The PDK used here is IHP SG13G2 with a modified .lib file: the timing, capacitance and power values were changed, while the .lef, .gds and wire RC files are unchanged. All results below are for the modified .lib, and differ from what the original PDK gives.

===== config.mk =====
export PLATFORM = ihp-sg13g2
export DESIGN_NAME = pdp1_ptr
export DESIGN_NICKNAME = d
export VERILOG_FILES = /design/src/rtl/pdp1_ptr.sv
export SDC_FILE = /design/constraint.sdc
export NUM_CORES = 1
export LEC_CHECK = 0
export BUFFER_PORTS_ARGS = -buffer_cell sg13g2_buf_2
export CORE_ASPECT_RATIO = 0.8
export CORE_MARGIN = 20
export CORE_UTILIZATION = 50
export DETAILED_ROUTE_END_ITERATION = 12
export HOLD_SLACK_MARGIN = 0.06
export LIB_FILES = /design/modified/sg13g2_stdcell_typ_1p20V_25C.lib
export PLACE_DENSITY = 0.73
export RECOVER_POWER = 25
export SLEW_MARGIN = 15
export SYNTH_ARGS = -nofsm -noshare
export SYNTH_HDL_FRONTEND = slang
export SYNTH_SLANG_ARGS = --single-unit

===== constraint.sdc =====
create_clock -name clk -period 2.36 [get_ports clk]
set_clock_uncertainty 0.2 [all_clocks]
set_input_delay 0.354 -clock clk [delete_from_list [all_inputs] [get_ports clk]]
set_output_delay 0.354 -clock clk [all_outputs]
set_load 0.01 [all_outputs]

===== src/rtl/pdp1_ptr.sv =====
// PDP-1 high-speed paper tape reader controller: decodes rpa/rpb/rrb IOTs, paces tape lines, assembles the 18-bit reader buffer.
// Optional read-in-mode word requests are compiled in with `define PTR_RIM_EN.
module pdp1_ptr #(
   parameter int LINE_CYCLES = 2500
) (
   input  logic        clk,
   input  logic        reset,
   input  logic        iot,
   input  logic [5:0]  iot_dev,
   input  logic        iot_wait,
   output logic [17:0] io_data,
   output logic        io_load,
   output logic        iot_done,
   output logic        ptr_flag,
   input  logic [7:0]  tape_line,
   input  logic        tape_valid,
   output logic        tape_ready
`ifdef PTR_RIM_EN
   ,
   input  logic        rim_req,
   output logic        rim_valid
`endif
);

   localparam int PW = (LINE_CYCLES > 1) ? $clog2(LINE_CYCLES) : 1;
   localparam logic [PW-1:0] PACE_LOAD = PW'(LINE_CYCLES - 1);

   typedef enum logic [1:0] {IDLE, READ, FULL} state_t;

   state_t      state, state_n;
   logic [17:0] rdr_buf, rdr_buf_n;
   logic [1:0]  count, count_n;
   logic [PW-1:0] pace, pace_n;
   logic        binary, binary_n;
   logic        wait_pend, wait_pend_n;
   logic [17:0] io_data_n;
   logic        io_load_n, ptr_flag_n;
   logic        xfer, complete;
   logic        is_rpa, is_rpb, is_rrb;
`ifdef PTR_RIM_EN
   logic        rim_mode, rim_mode_n, rim_valid_n;
`endif

   assign is_rpa     = iot && (iot_dev == 6'o01);
   assign is_rpb     = iot && (iot_dev == 6'o02);
   assign is_rrb     = iot && (iot_dev == 6'o30);
   assign tape_ready = (state == READ) && (pace == '0);
   assign xfer       = tape_valid && tape_ready;
   assign iot_done   = io_load;

   // Completion outputs are registered on the transition into FULL so they are visible during the FULL cycle.
   always_comb begin
      state_n     = state;
      rdr_buf_n   = rdr_buf;
      count_n     = count;
      binary_n    = binary;
      wait_pend_n = wait_pend;
      io_data_n   = io_data;
      io_load_n   = 1'b0;
      ptr_flag_n  = ptr_flag;
      complete    = 1'b0;
      pace_n      = (pace != '0) ? pace - PW'(1) : '0;
`ifdef PTR_RIM_EN
      rim_mode_n  = rim_mode;
      rim_valid_n = 1'b0;
`endif
      if (xfer)
         pace_n = PACE_LOAD;

      // An IOT always takes priority; a line transferred in the same cycle is consumed but dropped.
      if (is_rpa || is_rpb) begin
         rdr_buf_n   = '0;
         ptr_flag_n  = 1'b0;
         count_n     = '0;
         binary_n    = is_rpb;
         wait_pend_n = iot_wait;
         state_n     = READ;
`ifdef PTR_RIM_EN
         rim_mode_n  = 1'b0;
`endif
      end else if (is_rrb) begin
         io_data_n  = rdr_buf;
         io_load_n  = 1'b1;
         ptr_flag_n = 1'b0;
      end else begin
         case (state)
            IDLE: begin
`ifdef PTR_RIM_EN
               if (rim_req) begin
                  rdr_buf_n   = '0;
                  count_n     = '0;
                  binary_n    = 1'b1;
                  wait_pend_n = 1'b0;
                  rim_mode_n  = 1'b1;
                  state_n     = READ;
               end
`endif
            end
            READ: begin
               if (xfer) begin
                  if (!binary) begin
                     rdr_buf_n = {rdr_buf[17:8], tape_line};
                     complete  = 1'b1;
                  end else if (tape_line[7]) begin
                     rdr_buf_n = {rdr_buf[11:0], tape_line[5:0]};
                     if (count == 2'd2) begin
                        count_n  = '0;
                        complete = 1'b1;
                     end else begin
                        count_n = count + 2'd1;
                     end
                  end
               end
            end
            FULL:    state_n = IDLE;
            default: state_n = IDLE;
         endcase

         if (complete) begin
            state_n = FULL;
`ifdef PTR_RIM_EN
            if (rim_mode) begin
               rim_valid_n = 1'b1;
               io_data_n   = rdr_buf_n;
               rim_mode_n  = 1'b0;
            end else
`endif
            begin
               ptr_flag_n = 1'b1;
               if (wait_pend) begin
                  io_data_n   = rdr_buf_n;
                  io_load_n   = 1'b1;
                  wait_pend_n = 1'b0;
               end
            end
         end
      end
   end

   always_ff @(posedge clk) begin
      if (reset) begin
         state     <= IDLE;
         rdr_buf   <= '0;
         count     <= '0;
         pace      <= '0;
         binary    <= 1'b0;
         wait_pend <= 1'b0;
         io_data   <= '0;
         io_load   <= 1'b0;
         ptr_flag  <= 1'b0;
`ifdef PTR_RIM_EN
         rim_mode  <= 1'b0;
         rim_valid <= 1'b0;
`endif
      end else begin
         state     <= state_n;
         rdr_buf   <= rdr_buf_n;
         count     <= count_n;
         pace      <= pace_n;
         binary    <= binary_n;
         wait_pend <= wait_pend_n;
         io_data   <= io_data_n;
         io_load   <= io_load_n;
         ptr_flag  <= ptr_flag_n;
`ifdef PTR_RIM_EN
         rim_mode  <= rim_mode_n;
         rim_valid <= rim_valid_n;
`endif
      end
   end

endmodule


===== ihp-sg13g2_excerpts/config.mk =====
# Some lines of ihp-sg13g2/config.mk
# A value set with ?= is a default, which the design's own settings replace.
export DONT_USE_CELLS += \
sg13g2_lgcp_1 \
sg13g2_sighold \
sg13g2_slgcp_1 \
sg13g2_dfrbp_2
export CORE_MARGIN ?= 17.5
export PLACE_DENSITY ?= 0.65
export MIN_ROUTING_LAYER    ?= Metal2
export MAX_ROUTING_LAYER    ?= Metal5

===== ihp-sg13g2_excerpts/tech.lef =====
# Some lines of ihp-sg13g2/lef/sg13g2_tech.lef
LAYER Metal2
  TYPE ROUTING ;
  DIRECTION VERTICAL ;
  PITCH 0.48 ;
  WIDTH 0.20 ;
END Metal2
LAYER Metal3
  TYPE ROUTING ;
  DIRECTION HORIZONTAL ;
  PITCH 0.42 ;
  WIDTH 0.20 ;
END Metal3
LAYER Metal4
  TYPE ROUTING ;
  DIRECTION VERTICAL ;
  PITCH 0.48 ;
  WIDTH 0.20 ;
END Metal4
LAYER Metal5
  TYPE ROUTING ;
  DIRECTION HORIZONTAL ;
  PITCH 0.42 ;
  WIDTH 0.20 ;
END Metal5
# Some lines of ihp-sg13g2/lef/sg13g2_stdcell.lef
SITE CoreSite
  CLASS CORE ;
  SIZE 0.48 BY 3.78 ;
END CoreSite

===== ihp-sg13g2_excerpts/setRC.tcl =====
# Some lines of ihp-sg13g2/setRC.tcl
# Resistance in kohm and capacitance in pF, per um of wire. Final timing uses extracted values instead.
set_layer_rc -layer Metal2 -resistance 2.53519E-03 -capacitance 1.69121E-04
set_layer_rc -layer Metal3 -resistance 1.54329E-03 -capacitance 1.82832E-04
set_layer_rc -layer Metal4 -resistance 6.31424E-04 -capacitance 1.66454E-04
set_layer_rc -layer Metal5 -resistance 6.84051E-04 -capacitance 8.57431E-05
set_wire_rc -signal -resistance 2.07259E-03 -capacitance 1.73072E-04
set_wire_rc -clock -resistance 2.48603E-03 -capacitance 1.44812E-04

===== ihp-sg13g2_excerpts/modified/cells.lib =====
/* modified .lib (not the original values) */
/* Excerpt of the modified library that the flow read. Cells: for some kinds of gate, the type with
   the most total area after synthesis (run 1). Some cells of the worst setup path after layout (run
   1) are included. Some of that path's arcs have their delay table, with only the index points near
   the path's slews and loads. Further tables are examples, with their first few index points only.
   Everything else is left out. */
/* /design/modified/sg13g2_stdcell_typ_1p20V_25C.lib (modified) */
library (sg13g2_stdcell_typ_1p20V_25C) {
  delay_model : table_lookup;
  capacitive_load_unit (1,pf);
  leakage_power_unit : "1pW";
  time_unit : "1ns";
  voltage_unit : "1V";
  nom_voltage : 1.2;
  power_lut_template (POWER_7x7ds1) {
    variable_1 : input_transition_time;
    variable_2 : total_output_net_capacitance;
  }
  lu_table_template (TIMING_DELAY_7x7ds1) {
    variable_1 : input_net_transition;
    variable_2 : total_output_net_capacitance;
  }
  power_lut_template (passive_POWER_7x1ds1) {
    variable_1 : input_transition_time;
  }
  cell (sg13g2_a21oi_1) {
    area : 9.072;
    cell_leakage_power : 168.281;
    pin (Y) {
      direction : "output";
      function : "!((A1*A2)+B1)";
      timing () {
        related_pin : "A1";
        timing_sense : negative_unate;
        timing_type : combinational;
        cell_rise (TIMING_DELAY_7x7ds1) {
          index_1 ("0.0186, 0.0966");
          index_2 ("0.001, 0.0234, 0.039");
          values ( \
            "0.0408119, 0.155472, 0.2338", \
            "0.0632036, 0.183711, 0.262409" \
          );
        }
      }
    }
    pin (A1) {
      direction : "input";
      capacitance : 0.00334545;
    }
    pin (A2) {
      direction : "input";
      capacitance : 0.00338493;
    }
    pin (B1) {
      direction : "input";
      capacitance : 0.0031949;
    }
  }
  cell (sg13g2_and2_1) {
    area : 9.072;
    cell_leakage_power : 172.013;
    pin (X) {
      direction : "output";
      function : "(A*B)";
      timing () {
        related_pin : "A";
        timing_sense : positive_unate;
        timing_type : combinational;
        cell_rise (TIMING_DELAY_7x7ds1) {
          index_1 ("0.0186, 0.0966, 0.174");
          index_2 ("0.001, 0.0234, 0.039");
          values ( \
            "0.0762421, 0.155344, 0.205603", \
            "0.11326, 0.193482, 0.243653", \
            "0.137553, 0.218724, 0.269155" \
          );
        }
      }
    }
    pin (A) {
      direction : "input";
      capacitance : 0.00226288;
    }
    pin (B) {
      direction : "input";
      capacitance : 0.00225715;
    }
  }
  cell (sg13g2_buf_1) {
    area : 7.2576;
    pin (X) {
      direction : "output";
      function : "A";
      timing () {
        related_pin : "A";
        timing_sense : positive_unate;
        timing_type : combinational;
        cell_fall (TIMING_DELAY_7x7ds1) {
          index_1 ("0.0966, 0.174, 0.3294");
          index_2 ("0.001, 0.0234, 0.039");
          values ( \
            "0.0735139, 0.122237, 0.152293", \
            "0.0906621, 0.140579, 0.170729", \
            "0.114144, 0.167347, 0.197415" \
          );
        }
      }
    }
    pin (A) {
      direction : "input";
      capacitance : 0.0027387;
    }
  }
  cell (sg13g2_buf_4) {
    area : 14.5152;
    cell_leakage_power : 246.268;
    pin (X) {
      direction : "output";
      function : "A";
    }
    pin (A) {
      direction : "input";
      capacitance : 0.0044796;
    }
  }
  cell (sg13g2_dfrbpq_1) {
    area : 48.9888;
    cell_leakage_power : 673.881;
    pin (Q) {
      direction : "output";
      function : "IQ";
      timing () {
        related_pin : "CLK";
        timing_sense : non_unate;
        timing_type : rising_edge;
        cell_fall (TIMING_DELAY_7x7ds1) {
          index_1 ("0.0186, 0.0966");
          index_2 ("0.0234, 0.039");
          values ( \
            "0.171477, 0.199859", \
            "0.202419, 0.230914" \
          );
        }
      }
    }
    pin (CLK) {
      direction : "input";
      capacitance : 0.00312974;
      internal_power () {
        rise_power (passive_POWER_7x1ds1) {
          index_1 ("0.0186, 0.0966");
          values ( \
            "0.0079537, 0.00767556" \
          );
        }
      }
    }
    pin (D) {
      direction : "input";
      capacitance : 0.00160417;
    }
    pin (RESET_B) {
      direction : "input";
      capacitance : 0.00574793;
    }
    ff (IQ,IQN) {
      clear : "RESET_B'";
      clocked_on : "CLK";
      next_state : "D";
    }
  }
  cell (sg13g2_inv_1) {
    area : 5.4432;
    cell_leakage_power : 78.754;
    pin (Y) {
      direction : "output";
      function : "!(A)";
      timing () {
        related_pin : "A";
        timing_sense : negative_unate;
        timing_type : combinational;
        cell_rise (TIMING_DELAY_7x7ds1) {
          index_1 ("0.0186, 0.0966");
          index_2 ("0.001, 0.0234");
          values ( \
            "0.024472, 0.101027", \
            "0.0474017, 0.151581" \
          );
        }
      }
    }
    pin (A) {
      direction : "input";
      capacitance : 0.00375636;
    }
  }
  cell (sg13g2_mux2_1) {
    area : 18.144;
    cell_leakage_power : 302.997;
    pin (X) {
      direction : "output";
      function : "(!S*A0)+(S*A1)";
      timing () {
        related_pin : "A0";
        timing_sense : positive_unate;
        timing_type : combinational;
        cell_rise (TIMING_DELAY_7x7ds1) {
          index_1 ("0.0186, 0.0966, 0.174");
          index_2 ("0.001, 0.0234, 0.039");
          values ( \
            "0.0785401, 0.148746, 0.192875", \
            "0.113845, 0.184382, 0.228606", \
            "0.13787, 0.209294, 0.253661" \
          );
        }
      }
      internal_power () {
        related_pin : "S";
        rise_power (POWER_7x7ds1) {
          index_1 ("0.0186, 0.0966");
          index_2 ("0.001, 0.0234, 0.039");
          values ( \
            "0.00444762, 0.00463411, 0.00464759", \
            "0.00440286, 0.0045799, 0.00460851" \
          );
        }
      }
    }
    pin (A0) {
      direction : "input";
      capacitance : 0.00328105;
    }
    pin (A1) {
      direction : "input";
      capacitance : 0.00340384;
    }
    pin (S) {
      direction : "input";
      capacitance : 0.00595937;
    }
  }
  cell (sg13g2_nand2_1) {
    area : 7.2576;
    cell_leakage_power : 92.62;
    pin (Y) {
      direction : "output";
      function : "!(A*B)";
    }
    pin (A) {
      direction : "input";
      capacitance : 0.00389601;
    }
    pin (B) {
      direction : "input";
      capacitance : 0.00402046;
    }
  }
  cell (sg13g2_nand4_1) {
    area : 10.8864;
    pin (Y) {
      direction : "output";
      function : "!(A*B*C*D)";
      timing () {
        related_pin : "B";
        timing_sense : negative_unate;
        timing_type : combinational;
        cell_fall (TIMING_DELAY_7x7ds1) {
          index_1 ("0.0186, 0.0966, 0.174");
          index_2 ("0.0234, 0.039, 0.0648");
          values ( \
            "0.219294, 0.326948, 0.505036", \
            "0.247478, 0.35566, 0.534414", \
            "0.274204, 0.383181, 0.561795" \
          );
        }
      }
    }
    pin (A) {
      direction : "input";
      capacitance : 0.00387589;
    }
    pin (B) {
      direction : "input";
      capacitance : 0.00406396;
    }
    pin (C) {
      direction : "input";
      capacitance : 0.00408924;
    }
    pin (D) {
      direction : "input";
      capacitance : 0.00404911;
    }
  }
  cell (sg13g2_nor2_1) {
    area : 7.2576;
    cell_leakage_power : 68.8265;
    pin (Y) {
      direction : "output";
      function : "!(A+B)";
      internal_power () {
        related_pin : "B";
        rise_power (POWER_7x7ds1) {
          index_1 ("0.0186, 0.0966");
          index_2 ("0.001, 0.0234");
          values ( \
            "0.00191086, 0.00226826", \
            "0.0018395, 0.00205158" \
          );
        }
      }
    }
    pin (A) {
      direction : "input";
      capacitance : 0.00380085;
    }
    pin (B) {
      direction : "input";
      capacitance : 0.00364882;
    }
  }
  cell (sg13g2_nor4_1) {
    area : 10.8864;
    pin (Y) {
      direction : "output";
      function : "!(A+B+C+D)";
      timing () {
        related_pin : "B";
        timing_sense : negative_unate;
        timing_type : combinational;
        cell_rise (TIMING_DELAY_7x7ds1) {
          index_1 ("0.3294, 0.6408, 1.263");
          index_2 ("0.001, 0.0234");
          values ( \
            "0.130563, 0.344253", \
            "0.152447, 0.397185", \
            "0.179121, 0.480346" \
          );
        }
      }
    }
    pin (A) {
      direction : "input";
      capacitance : 0.00373344;
    }
    pin (B) {
      direction : "input";
      capacitance : 0.00375375;
    }
    pin (C) {
      direction : "input";
      capacitance : 0.00371541;
    }
    pin (D) {
      direction : "input";
      capacitance : 0.00354074;
    }
  }
  cell (sg13g2_o21ai_1) {
    area : 9.072;
    cell_leakage_power : 102.578;
    pin (Y) {
      direction : "output";
      function : "!((A1+A2)*B1)";
      timing () {
        related_pin : "A2";
        timing_sense : negative_unate;
        timing_type : combinational;
        cell_fall (TIMING_DELAY_7x7ds1) {
          index_1 ("0.174, 0.3294");
          index_2 ("0.0234, 0.039, 0.0648");
          values ( \
            "0.169981, 0.228545, 0.32124", \
            "0.21002, 0.275635, 0.374637" \
          );
        }
      }
    }
    pin (A1) {
      direction : "input";
      capacitance : 0.00414701;
    }
    pin (A2) {
      direction : "input";
      capacitance : 0.00410894;
    }
    pin (B1) {
      direction : "input";
      capacitance : 0.00394784;
    }
  }
  cell (sg13g2_or2_1) {
    area : 9.072;
    cell_leakage_power : 93.0649;
    pin (X) {
      direction : "output";
      function : "(A+B)";
      timing () {
        related_pin : "A";
        timing_sense : positive_unate;
        timing_type : combinational;
        cell_rise (TIMING_DELAY_7x7ds1) {
          index_1 ("0.0186, 0.0966, 0.174");
          index_2 ("0.001, 0.0234, 0.039");
          values ( \
            "0.0563667, 0.122341, 0.165774", \
            "0.0935304, 0.160028, 0.203514", \
            "0.117497, 0.184864, 0.228309" \
          );
        }
      }
    }
    pin (A) {
      direction : "input";
      capacitance : 0.00323406;
    }
    pin (B) {
      direction : "input";
      capacitance : 0.00300923;
    }
  }
  cell (sg13g2_tiehi) {
    area : 7.2576;
    cell_leakage_power : 75.4859;
    pin (L_HI) {
      direction : "output";
      function : "1";
    }
  }
  cell (sg13g2_xor2_1) {
    area : 14.5152;
    cell_leakage_power : 177.424;
    pin (X) {
      direction : "output";
      function : "(A^B)";
      timing () {
        related_pin : "A";
        timing_sense : non_unate;
        timing_type : combinational;
        cell_rise (TIMING_DELAY_7x7ds1) {
          index_1 ("0.0186, 0.0966, 0.174");
          index_2 ("0.001, 0.0234");
          values ( \
            "0.0610752, 0.198294", \
            "0.0908332, 0.232718", \
            "0.109044, 0.261695" \
          );
        }
      }
    }
    pin (A) {
      direction : "input";
      capacitance : 0.00700923;
    }
    pin (B) {
      direction : "input";
      capacitance : 0.00626544;
    }
  }
}

The following results are with the modified .lib, not the original.
# == Word level (Yosys, flattened, before mapping) ==
# Index checks and enable logic that the tools add are counted.
# op_classes
n_addsub,2
n_eq_ne,8
mux,27
n_bitwise,3
reduce_logical,21
# ops
cell,n
$mux W18,7
$mux W12,2
$mux W1,15
$logic_not A12 Y1,1
$reduce_bool A12 Y1,1
$sub A12 B1 Y12 const B,1
$eq A6 B1 Y1 const B,1
$eq A6 B2 Y1 const B,1
$eq A6 B5 Y1 const B,1
$mux W2,3
$reduce_and A2 Y1,3
$reduce_bool A2 Y1,3
$reduce_or A3 Y1,2
$logic_and A1 B1 Y1,5
$reduce_and A5 Y1,1
$ne A2 B1 Y1 const B,2
$reduce_or A2 Y1,2
$ne A3 B1 Y1 const B,1
$not A1 Y1,3
$reduce_and A3 Y1,1
$add A2 B1 Y2 const B,1
$eq A2 B1 Y1 const B,1
$eq A2 B2 Y1 const B,1
$logic_not A2 Y1,1
$logic_or A1 B1 Y1,1
# word_totals
ff_bits,56
word_cells,72

# == Depth between registers and ports, before layout ==
# Gate-level depths: netlist (run 1).
# logic_depth
depth_word,11
depth_mapped,9
depth_no_buf,6

# == Least setup slack after synthesis (run 1) ==
# Ideal clock, no wire load.
# synth_timing
path_kind,input-to-reg
startpoint,in iot_dev[0]
endpoint,reg rdr_buf[12]
arrival_time_ns,1.222
required_time_ns,2.063
slack_ns,0.841
cell_stages,6
n_path_buf,1
cell_sequence,or2_1 > nor4_2 > nor4_2 > buf_2 > mux2_1 > and2_1
# synth_between
elab_chain_cells,4
word_cells_on_any_way,8
# synth_rtl
element,line,source
start: declaration,9,"input logic [5:0] iot_dev,"
$eq A6 B1 Y1 or $eq A6 B2 Y1 (tied branches),"44, 45",
"$logic_and A1 B1 Y1, on equally long branches","44, 45",
$logic_or A1 B1 Y1,71,if (is_rpa || is_rpb) begin
$reduce_or A2 Y1 (no source line),-,
end signal: assignment,157,rdr_buf <= rdr_buf_n;
end: declaration,31,"logic [17:0] rdr_buf, rdr_buf_n;"
# Several ways; a longest one is shown, not always the timed one.
# A chain may end at the register's enable or synchronous reset.

# == Worst setup path after layout (run 1) ==
# layout_timing
startpoint,reg pace[0]
endpoint,reg io_data[9]
# layout_between
elab_chain_cells,9
word_cells_on_any_way,14
# layout_rtl
element,line,source
start: declaration,33,"logic [PW-1:0] pace, pace_n;"
start signal: assignment,159,pace <= pace_n;
$logic_not A12 Y1 (*),47,assign tape_ready = (state == READ) && (pace == '0);
$logic_and A1 B1 Y1 (*),47,
$logic_and A1 B1 Y1 (*),48,assign xfer = tape_valid && tape_ready;
$mux W1,100,if (xfer) begin
$mux W1,86,case (state)
$mux W1,81,end else if (is_rrb) begin
$mux W1,71,
$reduce_bool A2 Y1 (no source line),-,
$reduce_and A3 Y1 (no source line),-,
end signal: assignment,162,io_data <= io_data_n;
end: declaration,11,"output logic [17:0] io_data,"
# Every way passes the cells marked *; elsewhere a longest branch is shown, timed or not. The select of a mux whose other input is x is not followed.

# == The excerpt's cells in the synthesized netlist (run 1) ==
# synth_cells_by_type
cell,n,area_um2
dfrbpq_1,56,2743.4
nor2_1,32,232.2
mux2_1,11,199.6
and2_1,19,172.4
a21oi_1,14,127.0
o21ai_1,13,117.9
nand2_1,13,94.3
buf_4,4,58.1
xor2_1,3,43.5
buf_1,5,36.3
nor4_1,3,32.7
inv_1,5,27.2
or2_1,3,27.2
nand4_1,1,10.9
tiehi,1,7.3
types not in the excerpt (14),75,838.2
all cells,258,4768.2

# == Slew, load and delay along the final worst setup path (run 1) ==
# With extracted wires. A load is pins plus wire; the timer also models wire resistance, so a delay can differ from the table's value at that load.
# layout_launch
path_kind,reg-to-reg
launch_clock_arrival_ns,0.2068
# layout_path_arcs
cell,arc,edges,input_wire_delay_ns,input_slew_ns,fanout,load_pF,arc_delay_ns
dfrbpq_1,CLK->Q,rise->fall,0.0000,0.0442,6,0.0345,0.2015
nor4_2,B->Y,fall->rise,0.0005,0.0910,2,0.0106,0.1388
nand4_1,B->Y,rise->fall,0.0001,0.1103,4,0.0341,0.3259
nor4_1,B->Y,fall->rise,0.0008,0.3451,2,0.0119,0.2368
o21ai_1,A2->Y,rise->fall,0.0001,0.1990,7,0.0330,0.2126
buf_1,A->X,fall->fall,0.0008,0.1950,8,0.0346,0.1656
buf_1,A->X,fall->fall,0.0005,0.0980,8,0.0325,0.1399
nor2b_1,B_N->Y,fall->fall,0.0004,0.0916,1,0.0050,0.0740
nor3_1,B->Y,fall->rise,0.0000,0.0227,1,0.0045,0.0765
# layout_capture
arrival_time_ns,1.7816
required_time_ns,2.2612
slack_ns,0.4797

The following results are with the modified .lib, not the original.
==> run metrics, run 1 <==
status finished, final reports clean; simple-gate share of the synthesized area 25.99%; Die ar. 0.01900 mm2; DRC 0; most frequent CP cell buf_1; io pins 41; CTS tree built; Startpoint Class flop; leakage power of the design 282.1 nW; Top delay family on crit path simple AND/OR/NAND/NOR gates; post-route setup TNS 0 ns; minimum clock period 1.880 ns; CTS max path bufs 2; #FFs+latches synth 56; mux contribution to synthesized area 6.279%; placed cells 356; CP bufs+invs 2; synth top area cells dfrbpq_1 (58%), nor2_1 (4.9%), mux2_1 (4.2%); Metal3 WL 3548 um; Final Instance Count excl. Fillers 378; Post-DP Area 0.005521 mm2; Clock Sinks 56; all-layer global routing usage 6.355%; Mapped Cells 258; Stages on worst setup path 8; Least-Margin Pin Slew 0.3639 ns; CP Cell Sequence nor4_2 > nand4_1 > nor4_1 > o21ai_1 > buf_1 > buf_1 > nor2b_1 > nor3_1; antenna-violating nets left 0; Mapped Area 0.004768 mm2; R2R Path Start pace[0]; largest family of logic cells by synthesized area simple AND/OR/NAND/NOR gates; Hold-fix buffers, CTS 13; share of layout cells above drive strength 1 11.38%; Layout area overhead 22.26%; Well-Tap Cells 0; VDD IR max 2272 uV; R2R Path End io_data[9]; relative slew slack 85.49%; critical path required time 2.26 ns; post-route cell area 0.005830 mm2; PD cells 281.6 mW/mm2; MaxCap Viol Count 0; Worst setup startpoint pace[0]; Setup Buffers After CTS 0; DRT Metal2 WL 4430 um; worst slack, placed 0.4860 ns; final core utilization 64.34%; DR vias 1985; complex-gate fraction of the synthesized area 5.592%; yosys synthesis warning count 1; Final Max Slew Viols 0; Data arrival, critical path 1.78 ns; gpl congestion 0.5027; XOR/XNOR Fraction of Synth Area 1.522%; Hold Path Depth 2; DRT iter0 DRCs 91; largest net degree at the start of global routing 9; Setup CP Type reg2reg; r2r setup slk 0.48 ns; height of the die 127.3 um; die width 149.2 um; final number of setup-violating endpoints 0; Reg clk slew, reported paths 0.04 ns; Yosys cell types 29; number of fill cells 463; first-pass GRT wire length 13200 um; largest area contributor in the netlist dfrbpq_1; count of final hold-check violations 0; Max stage delay on crit path 0.33 ns; CTS Root Cell buf_4; max-fanout violation count 0; hold path start io_data[14]; final wirelength 8062 um; antenna violations before repair 0; Max Fclk 531.8 MHz; critical-path maximum fanout 8; Final Power 1.642 mW; Final period util 79.68%; Initial DRT Pass Iterations 4; Post-DP HPWL 6154 um; per-cell routed wire length 21.33 um; capture point of the critical path io_data[9]; most frequent cells in the layout dfrbpq_1 (56), tiehi (56), nor2_1 (32), buf_1 (32); core area 0.009061 mm2; top cell type's share of synthesized area 57.54%; port bufs 40; PostCTS Resize Cnt 0; Inserted Diodes 0; syn avg cell area 18.48 um2; Min Hold Slack 0.05351 ns; Starting Density 52.62%; number of CTS-inserted buffers 9; Worst R2R Path Depth 8; Layout Nets 399; vias in the first global route 2130; gr ovfl total 0; Clock Latency Late Sink 0.21 ns; Site Rows 22; routed wl Metal4 83 um; CP endpoint kind flop; Hold Path Class reg2reg; sequential fraction of the synthesis area 57.54%; final setup margin 0.4797 ns; critical-path cell with the highest stage delay nand4_1; RSZ-0062 raised after global routing no; H-Tree Depth 3; post-DR vias/cell 5.251
## where the power goes
group | switching (mW) | internal [mW]
Sequential | 0.0656 | 1.01
Combinational | 0.186 | 0.0916
Clock | 0.211 | 0.0777
## worst min path at each step
stage | endpoint | slack [ns]
6_report | io_data[14] | 0.05
4_1_cts | io_data[14] | 0.06
3_3_place_gp | io_data[10] | 0.03
2_1_floorplan | wait_pend | 0.04
5_1_grt | state[0] | 0.06
3_5_place_dp | io_data[15] | 0.04
## routing by layer
layer   share of wire (%)  up-vias  global-route usage, %
Metal2                 55      860                  16.04
Metal1                  -     1099                      -
Metal3                 44       26                  10.10
Metal4                1.0        0                      0
Metal5                  0        -                      0
## flip-flops by register name, summed over array words and instances (netlist names)
name       count
rdr_buf       18
io_data       18
binary         1
state          2
pace          12
io_load        1
count          2
ptr_flag       1
wait_pend      1
## kinds of logic after synthesis
logic type	after synthesis
flops	56
mux	16
other cells	1
compound gates	29
simple gates	135
xor+xnor	5
buf+inv	16
## cell type report
| cell class | count | area (um2) | share of cell area [%] |
|---|---|---|---|
| Multi-Input combinational cell | 185 | 1878 | 32.21 |
| Tie cell | 56 | 406.4 | 6.972 |
| Timing Repair Buffer | 67 | 644.1 | 11.05 |
| Inverter | 5 | 27.22 | 0.4669 |
| Sequential cell | 56 | 2743 | 47.06 |
| Clock buffer | 9 | 130.6 | 2.241 |
## cells in the mapped netlist
master / number
xnor2_1: 2
inv_1: 5
o21ai_1: 13
nand3b_1: 1
nor2b_1: 22
nand4_1: 1
nand2_1: 13
and3_1: 1
a22oi_1: 2
a21oi_1: 14
buf_1: 5
nor4_2: 5
nor2_1: 32
or2_1: 3
nand3_1: 4
dfrbpq_1: 56
buf_2: 2
nor4_1: 3
or3_2: 1
xor2_1: 3
mux2_1: 11
or4_1: 1
and2_1: 19
nand2b_1: 8
or4_2: 1
buf_4: 4
tiehi: 1
mux2_2: 5
nor3_1: 20
## worst min-delay path: cells and delay by family, from the launching register on
family | cells | cell delay (ns)
flip-flops | 1 | 0.15
AND/OR/NAND/NOR | 2 | 0.08
Note: power is estimated with default switching activity, not from simulation.
==> run 2, diff against run 1 <==
- ABC_AREA: not set -> 1
- clock period: 2.36 -> 1.85 ns (I/O delays scaled with it)
The following results are with the modified .lib, not the original.
==> run metrics, run 2 <==
Top Metal Used Metal5; top-count cell post-synth nor2_1; syn avg cell area 15.97 um2; minimum clock period 1.852 ns; antenna violations before repair 0; critical path required time 1.77 ns; post-route cell area 0.006512 mm2; Least-Margin Pin Slew 0.2697 ns; height of the die 129.3 um; MaxCap Viol Count 0; antenna-violating nets left 0; Clock Sinks 56; status finished, violations left; DRC 0; Mapped Cells 312; final number of setup-violating endpoints 1; port bufs 40; relative slew slack 89.24%; Mapped Area 0.004984 mm2; violated checks negative setup slack; PD cells 319.3 mW/mm2; Startpoint Class flop; DRT Metal2 WL 5120 um; all-layer global routing usage 6.500%; largest area contributor in the netlist dfrbpq_1; H-Tree Depth 3; number of fill cells 484; Layout Nets 499; Post-DP Area 0.005842 mm2; Synth top cells by count nor2_1 (76), dfrbpq_1 (56), nor3_1 (34); area of the multi-input gates 0.001992 mm2; final setup margin -0.002231 ns; routed wl Metal4 503 um; Starting Density 53.82%; #FFs+latches synth 56; Initial DRT Pass Iterations 4; placed cells 419; count of final hold-check violations 0; Final Instance Count excl. Fillers 478; Clock Latency Late Sink 0.21 ns; critical-path maximum fanout 4; Final Max Slew Viols 0; share of layout cells above drive strength 1 18.20%; most common cell after layout, fill and taps aside nor2_1; leakage power of the design 233.6 nW; Min Hold Slack 0.05799 ns; sequential fraction of the synthesis area 55.04%; die width 151.6 um; Inserted Diodes 0; yosys synthesis warning count 1; register area 0.002747 mm2; Well-Tap Cells 0; per-cell routed wire length 21.00 um; Max Fclk 539.9 MHz; DRT iter0 DRCs 116; post-DR vias/cell 5.157; top flop regs io_data x18, rdr_buf x18, pace x12; synth top area cells dfrbpq_1 (55%), nor2_1 (11%), nor3_1 (6.2%); RSZ-0062 raised after global routing yes; vias in the first global route 2368; r2r setup slk -0.002 ns; Site Rows 22; largest net degree at the start of global routing 9; Hold Path Class reg2reg; core area 0.009261 mm2; Post-DP HPWL 7090 um; Reg clk slew, reported paths 0.05 ns; number of CTS-inserted buffers 9; first-pass GRT wire length 14150 um; Data arrival, critical path 1.77 ns; CTS max path bufs 2; max-fanout violation count 0; Layout area overhead 30.65%; Metal3 WL 4407 um; most frequent cells in the layout nor2_1 (72), buf_1 (71), tiehi (56); VDD IR max 2801 uV; Top FF cell, synth dfrbpq_1; top cell type's share of synthesized area 55.04%; Yosys cell types 25; Die ar. 0.01961 mm2; CTS Root Cell buf_4; DR vias 2465; gpl congestion 0.5243; final wirelength 10040 um; CP endpoint kind flop; io pins 41; Final period util 100.1%; CTS tree built; gr ovfl total 0; Setup CP Type reg2reg
==> run 2: cell types whose count changed in the layout (fill, tap and decap cells not counted), sizes merged, moves of 4 or more <==
cell         change
nor2b           -12
nor2            +58
mux2            -16
nor3            +28
dlygate4sd3      -5
o21ai            -4
and2            -19
inv             +28
nor4             -5
buf             +52
==> run 2: through the flow <==
step / setup TNS, ns / total power, mW / setup slack, ns / utilization, %
2_1_floorplan: 0 / 1.508 / 0.01005 / -
3_3_place_gp: 0 / 1.582 / 0.06495 / 63.09
3_5_place_dp: -0.01334 / 1.588 / -0.01028 / 63.09
4_1_cts: 0 / 1.957 / 0.006295 / 66.20
5_1_grt: -1.846 / 2.191 / -0.1293 / 70.32
6_report: -0.002231 / 2.079 / -0.002231 / 70.32
==> run 2: routing by layer <==
layer | GRT usage (%) | up-vias
Metal1 | - | 1323
Metal2 | 15.62 | 1087
Metal3 | 11.04 | 53
Metal4 | 0 | 2
Metal5 | 0 | -
==> run 2: repair_timing <==
| item | CTS | global route |
|---|---|---|
| gates resized for setup | 1 | 22 |
| pin swaps | 1 | 18 |
| setup endpoints to repair | 2 | 23 |
| endpoints found under the hold margin | 9 | 0 |
| setup buffers | 2 | 40 |
| gates cloned | 0 | 0 |
| hold buffers | 8 | 0 |
==> run 2: kinds of logic (layout without fill, tap and decap cells) <==
| logic type | after synthesis | after routing | share of synthesized area [%] |
|---|---|---|---|
| other cells | 1 | 56 | 0.1456 |
| flops | 56 | 56 | 55.04 |
| buf+inv | 45 | 156 | 5.861 |
| compound gates | 27 | 27 | 4.987 |
| simple gates | 177 | 177 | 32.22 |
| xor+xnor | 6 | 6 | 1.747 |
==> run 2: worst max-delay path: stages, from the launching register on <==
cell and delay, ns:
dfrbpq_2 0.18, nor2_2 0.05, buf_1 0.07, buf_1 0.06, buf_1 0.07, buf_1 0.07, buf_1 0.06, buf_1 0.05
buf_1 0.07, buf_1 0.06, buf_1 0.07, buf_1 0.06, buf_1 0.06, buf_1 0.06, buf_1 0.06, buf_1 0.06
buf_1 0.06, buf_1 0.06, buf_1 0.06, buf_1 0.06, buf_1 0.06, buf_1 0.06, nor2_1 0.03, nor2_1 0.05
nor2_1 0.03
==> run 2: worst paths after layout <==
kind / endpoint / cells after the start / from
hold / removal: io_data[5] / 2 / io_data[5]
hold reg to reg: io_data[5] / 2 / io_data[5]
setup reg to reg: pace[2] / 24 / pace[0]
setup / recovery: pace[2] / 24 / pace[0]
==> run 2: layout make-up <==
class                   count  area share [%]
flip-flops and latches     56           42.18
multi-input cells         210           30.59
repair buffers            114           16.19
tie cells                  56           6.241
inverters                  33           2.786
clock buffers               9           2.006
==> run 2: report_power, final <==
group	total [mW]	internal, mW	switching [mW]
clock	0.368	0.0991	0.268
sequential	1.30	1.25	0.0506
combinational	0.407	0.139	0.268
